## src/rtl/serial_sub_pkg.sv

```systemverilog
// Shared types and sizing helpers for the bit-serial subtraction controller.
package serial_sub_pkg;

   typedef enum logic [1:0] {
      IDLE = 2'd0,
      RUN  = 2'd1,
      DONE = 2'd2
   } state_e;

   // Bit counter width: max(1, clog2(w)), enough to reach w-1 without wrapping.
   function automatic int unsigned cnt_width(input int unsigned w);
      return (w <= 1) ? 1 : $clog2(w);
   endfunction

endpackage

```

## src/rtl/serial_sub_bit.sv

```systemverilog
// Combinational 1-bit full-subtractor cell: d = x - y - bin, bout = borrow.
module serial_sub_bit (
   input  logic x,
   input  logic y,
   input  logic bin,
   output logic d,
   output logic bout
);

   assign d    = x ^ y ^ bin;
   assign bout = (~x & y) | (~(x ^ y) & bin);

endmodule

```

## src/rtl/serial_sub_ctrl.sv

```systemverilog
// Bit-serial a - b - borrow_in controller, one bit per RUN cycle, LSB first.
// Optional signed-overflow output enabled by defining SERIAL_SUB_OVERFLOW_EN.
module serial_sub_ctrl
   import serial_sub_pkg::*;
#(
   parameter int unsigned WIDTH = 8
) (
   input  logic             clk,
   input  logic             rst_n,
   input  logic             start,
   input  logic [WIDTH-1:0] a,
   input  logic [WIDTH-1:0] b,
   input  logic             borrow_in,
   output logic             busy,
   output logic             done,
   output logic [WIDTH-1:0] diff,
`ifdef SERIAL_SUB_OVERFLOW_EN
   output logic             overflow,
`endif
   output logic             borrow_out
);

   localparam int unsigned CW = cnt_width(WIDTH);

   state_e           state_q;
   logic [WIDTH-1:0] a_sr_q;
   logic [WIDTH-1:0] b_sr_q;
   logic [WIDTH-1:0] res_sr_q;
   logic             br_q;
   logic [CW-1:0]    cnt_q;
`ifdef SERIAL_SUB_OVERFLOW_EN
   logic             a_msb_q;
   logic             b_msb_q;
`endif

   logic             bit_d;
   logic             br_d;
   logic [WIDTH-1:0] res_d;
   logic             last_c;

   serial_sub_bit u_bit (
      .x    (a_sr_q[0]),
      .y    (b_sr_q[0]),
      .bin  (br_q),
      .d    (bit_d),
      .bout (br_d)
   );

   // New result bit enters at the MSB; after WIDTH shifts res_d is the full difference.
   assign res_d  = WIDTH'({bit_d, res_sr_q} >> 1);
   assign last_c = (cnt_q == CW'(WIDTH - 1));

   always_ff @(posedge clk or negedge rst_n) begin
      if (!rst_n) begin
         state_q    <= IDLE;
         a_sr_q     <= '0;
         b_sr_q     <= '0;
         res_sr_q   <= '0;
         br_q       <= 1'b0;
         cnt_q      <= '0;
         busy       <= 1'b0;
         done       <= 1'b0;
         diff       <= '0;
         borrow_out <= 1'b0;
`ifdef SERIAL_SUB_OVERFLOW_EN
         a_msb_q    <= 1'b0;
         b_msb_q    <= 1'b0;
         overflow   <= 1'b0;
`endif
      end else begin
         case (state_q)
            IDLE: begin
               busy <= 1'b0;
               done <= 1'b0;
               if (start) begin
                  a_sr_q  <= a;
                  b_sr_q  <= b;
                  br_q    <= borrow_in;
                  cnt_q   <= '0;
                  busy    <= 1'b1;
                  state_q <= RUN;
`ifdef SERIAL_SUB_OVERFLOW_EN
                  a_msb_q <= a[WIDTH-1];
                  b_msb_q <= b[WIDTH-1];
`endif
               end
            end
            RUN: begin
               a_sr_q   <= a_sr_q >> 1;
               b_sr_q   <= b_sr_q >> 1;
               res_sr_q <= res_d;
               br_q     <= br_d;
               cnt_q    <= cnt_q + CW'(1);
               if (last_c) begin
                  busy       <= 1'b0;
                  done       <= 1'b1;
                  diff       <= res_d;
                  borrow_out <= br_d;
`ifdef SERIAL_SUB_OVERFLOW_EN
                  overflow   <= (a_msb_q != b_msb_q) && (res_d[WIDTH-1] != a_msb_q);
`endif
                  state_q    <= DONE;
               end
            end
            DONE: begin
               done    <= 1'b0;
               state_q <= IDLE;
            end
            default: begin
               busy    <= 1'b0;
               done    <= 1'b0;
               state_q <= IDLE;
            end
         endcase
      end
   end

endmodule

```

## config.mk

```make
export PLATFORM = ihp-sg13g2
export DESIGN_NAME = serial_sub_ctrl
export DESIGN_NICKNAME = d
export VERILOG_FILES = /design/src/rtl/serial_sub_pkg.sv /design/src/rtl/serial_sub_bit.sv /design/src/rtl/serial_sub_ctrl.sv
export SDC_FILE = /design/constraint.sdc
export NUM_CORES = 1
export LEC_CHECK = 0
export BUFFER_PORTS_ARGS = -buffer_cell sg13g2_buf_1
export CAP_MARGIN = 5
export CORE_MARGIN = 20
export CORE_UTILIZATION = 40
export CTS_CLUSTER_DIAMETER = 60
export DETAILED_ROUTE_END_ITERATION = 10
export HOLD_SLACK_MARGIN = 0.15
export PLACE_DENSITY_LB_ADDON = 0.3
export SLEW_MARGIN = 20
export SYNTH_ARGS = -nofsm -noshare
export SYNTH_HDL_FRONTEND = slang
export SYNTH_HIERARCHICAL = 1
export SYNTH_SLANG_ARGS = --single-unit
```

## constraint.sdc

```tcl
create_clock -name clk -period 1.07 [get_ports clk]
set_input_delay 0.107 -clock clk [delete_from_list [all_inputs] [get_ports clk]]
set_output_delay 0.107 -clock clk [all_outputs]
set_load 0.02 [all_outputs]
```

==> impl_metrics.env <==
export IMPL_outcome="finished clean"
export IMPL_skew_ns=0.00641
export IMPL_cp_required_ns=1.18
export IMPL_ant_nets=0
export IMPL_tns_ns=0
export IMPL_setup_viol=0
export IMPL_portBuffers=30
export IMPL_area_growth_pct=10.4
export IMPL_power_uw=5590
export IMPL_antenna_found_initial=0
export IMPL_syn_avg_cell_area_um2=25.5
export IMPL_grt_max_degree=9
export IMPL_reg2reg_to="diff[2]"
export IMPL_insertedDiodeCount=0
export IMPL_slew_violations=0
export IMPL_synth_nets=151
export IMPL_synth_area_mm2=0.00334
export IMPL_place_gp_congestion=0.484
export IMPL_num_tap_cells=0
export IMPL_track_usage_pct=4.43
export IMPL_rrSetupSlack_ns=0.08
export IMPL_insertion_delay_ns=0.23
export IMPL_register_area_mm2=0.00196
export IMPL_drc_errors=0
export IMPL_core_area_mm2=0.00789
export IMPL_critical_path_class="flip-flop to flip-flop"
export IMPL_rr_worst_depth=4
export IMPL_drt_total_wl_um=5150
export IMPL_clock_path_buffers=2
export IMPL_power_density_mw_per_mm2=1520
export IMPL_yosys_warnings=4
export IMPL_cts_tree="done"
export IMPL_synth_flop_cell="dfrbpq_1"
export IMPL_fmax_ghz=1.01
export IMPL_worstHoldStart="b[6]"
export IMPL_post_route_min_period_ns=0.986
export IMPL_hp_class="input port to flip-flop"
export IMPL_synth_area_top_cells="dfrbpq_1 59%, mux2_1 26%, buf_8 3.5%"
export IMPL_maxCapViolCount=0
export IMPL_nFillCells=448
export IMPL_postCtsResizedCells=0
export IMPL_globalRoute_totalOverflow=0
export IMPL_grt_pass1_vias=1256
export IMPL_cp_end_kind="flip-flop"
export IMPL_p_leak_uw=0.284
export IMPL_synth_seq_area_share_pct=58.7
export IMPL_multi_input_area_mm2=0.00117
export IMPL_finalCritPeriodShare_pct=92.1
export IMPL_drt_pass1_iter_count=4
export IMPL_htree_levels=3
export IMPL_rows=23
export IMPL_die_height_um=131
export IMPL_wl_per_cell_um=28.3
export IMPL_synth_seq_cells=40
export IMPL_vias=1097
export IMPL_critPathLaunchType="flip-flop"
export IMPL_r2r_start="state_q[1]"
export IMPL_min_path_cells=3
export IMPL_vdd_drop_max_mv=6.90
export IMPL_rsz0062_at_grt="no"
export IMPL_clock_sinks=40
export IMPL_vias_per_cell=6.03
export IMPL_synth_cell_types=19
export IMPL_initial_core_util_pct=42.3
export IMPL_numCtsBuffers=9
export IMPL_setup_slack_ns=0.0843
export IMPL_grt_first_pass_wirelength_um=8270
export IMPL_cts_root_buf="buf_4"
export IMPL_dieArea_mm2=0.0173
export IMPL_tightest_slew_ns=0.235
export IMPL_dp_slack_ns=0.108
export IMPL_cp_max_fo=7
export IMPL_clk_pin_slew_ns=0.04
export IMPL_slew_headroom_pct=90.6
export IMPL_dp_hpwl_um=4070
export IMPL_yosysTopAreaCell="dfrbpq_1"
export IMPL_nNetsFinal=204
export IMPL_critPathArrivalTime_ns=1.09
export IMPL_finalHoldViolations=0
export IMPL_fp_dieW_um=131
export IMPL_synth_top_cell_area_share_pct=58.7
export IMPL_num_io_pins=31
export IMPL_holdPathEnd="b_sr_q[6]"
export IMPL_drive_gt1_share_pct=8.24
export IMPL_syn_inst=131
export IMPL_drv_fanout=0
export IMPL_drtIter0Drc=32
-- report_power, final --
part	switching (uW)	internal [uW]
clock network	313	308
logic	680	1000
registers	283	3010
-- layout by cell type, fill, tap and decap left out, drive strengths merged --
| cell type | n |
|---|---|
| a21oi | 3 |
| a22oi | 2 |
| buf | 56 |
| dfrbpq | 40 |
| dlygate4sd3 | 2 |
| inv | 5 |
| mux2 | 49 |
| nand2 | 4 |
| nand2b | 2 |
| nand3 | 2 |
| nor2 | 3 |
| nor2b | 2 |
| o21ai | 8 |
| or2 | 2 |
| xnor2 | 2 |
-- Yosys cell counts (2+ instances only) --
cell	n
a21oi_1	3
nor2_1	2
or2_1	2
buf_8	5
mux2_1	48
nand3_1	2
inv_1	5
nand2_1	4
xnor2_1	2
o21ai_1	8
dfrbpq_1	40
nor2b_1	2
a22oi_1	2
-- worst max-delay path: stages, from the launching register on --
cell and delay (ns):
dfrbpq_1 0.19, nand2b_2 0.15, nor2_1 0.11, buf_1 0.21, mux2_1 0.21
-- registers in the layout (all words and copies together), names as in the netlist --
signal,flops
busy,1
res_sr_q,7
borrow_out,1
state_q,2
a_sr_q,8
b_sr_q,8
done,1
br_q,1
diff,8
cnt_q,3
-- stage by stage --
step / cells / instance area, um2 / util (%) / hold slack (ns)
global route: 182 / 3690 / 46.7 / 0.151
finish: 182 / 3690 / 46.7 / 0.160
floorplan: 131 / 3340 / - / 0.204
CTS: 182 / 3690 / 46.7 / 0.152
global placement: 171 / 3520 / 44.7 / 0.290
detailed placement: 171 / 3520 / 44.7 / 0.308
-- cell type report --
cell class	count	share of cell area, %
Multi-Input combinational cell	79	31.9
Timing Repair Buffer	49	10.7
Clock buffer	9	3.55
Sequential cell	40	53.2
Inverter	5	0.739
-- how the worst max path moves through the flow --
stage          depth (start not counted)       start  slack [ns]   endpoint
2_1_floorplan                          6  state_q[0]        0.24       br_q
3_3_place_gp                           4  state_q[1]        0.15  b_sr_q[6]
3_5_place_dp                           4  state_q[1]        0.11    diff[2]
4_1_cts                                4  state_q[1]        0.09    diff[2]
5_1_grt                                4  state_q[1]        0.01    diff[2]
6_report                               4  state_q[1]        0.08    diff[2]
-- routing by layer --
layer | vias up | wire [um] | GRT usage [%]
Metal1 | 600 | - | -
Metal2 | 489 | 3030 | 12.2
Metal3 | 8 | 2100 | 6.29
Metal4 | 0 | 21 | 0
Metal5 | - | 0 | 0
-- cell families after synthesis --
group	after synthesis	share of synthesized area (%)
compound gates	13	3.64
xor+xnor	2	0.870
buf+inv	12	6.14
flops	40	58.7
mux	49	26.7
simple gates	15	3.97
-- timing repair --
item                       4_1_cts  5_1_grt
setup endpoints to repair        0        0
setup buffers                    0        0
hold endpoints to repair         2        0
hold buffers                     2        0
No activity file was read; power rests on OpenSTA's default activity.
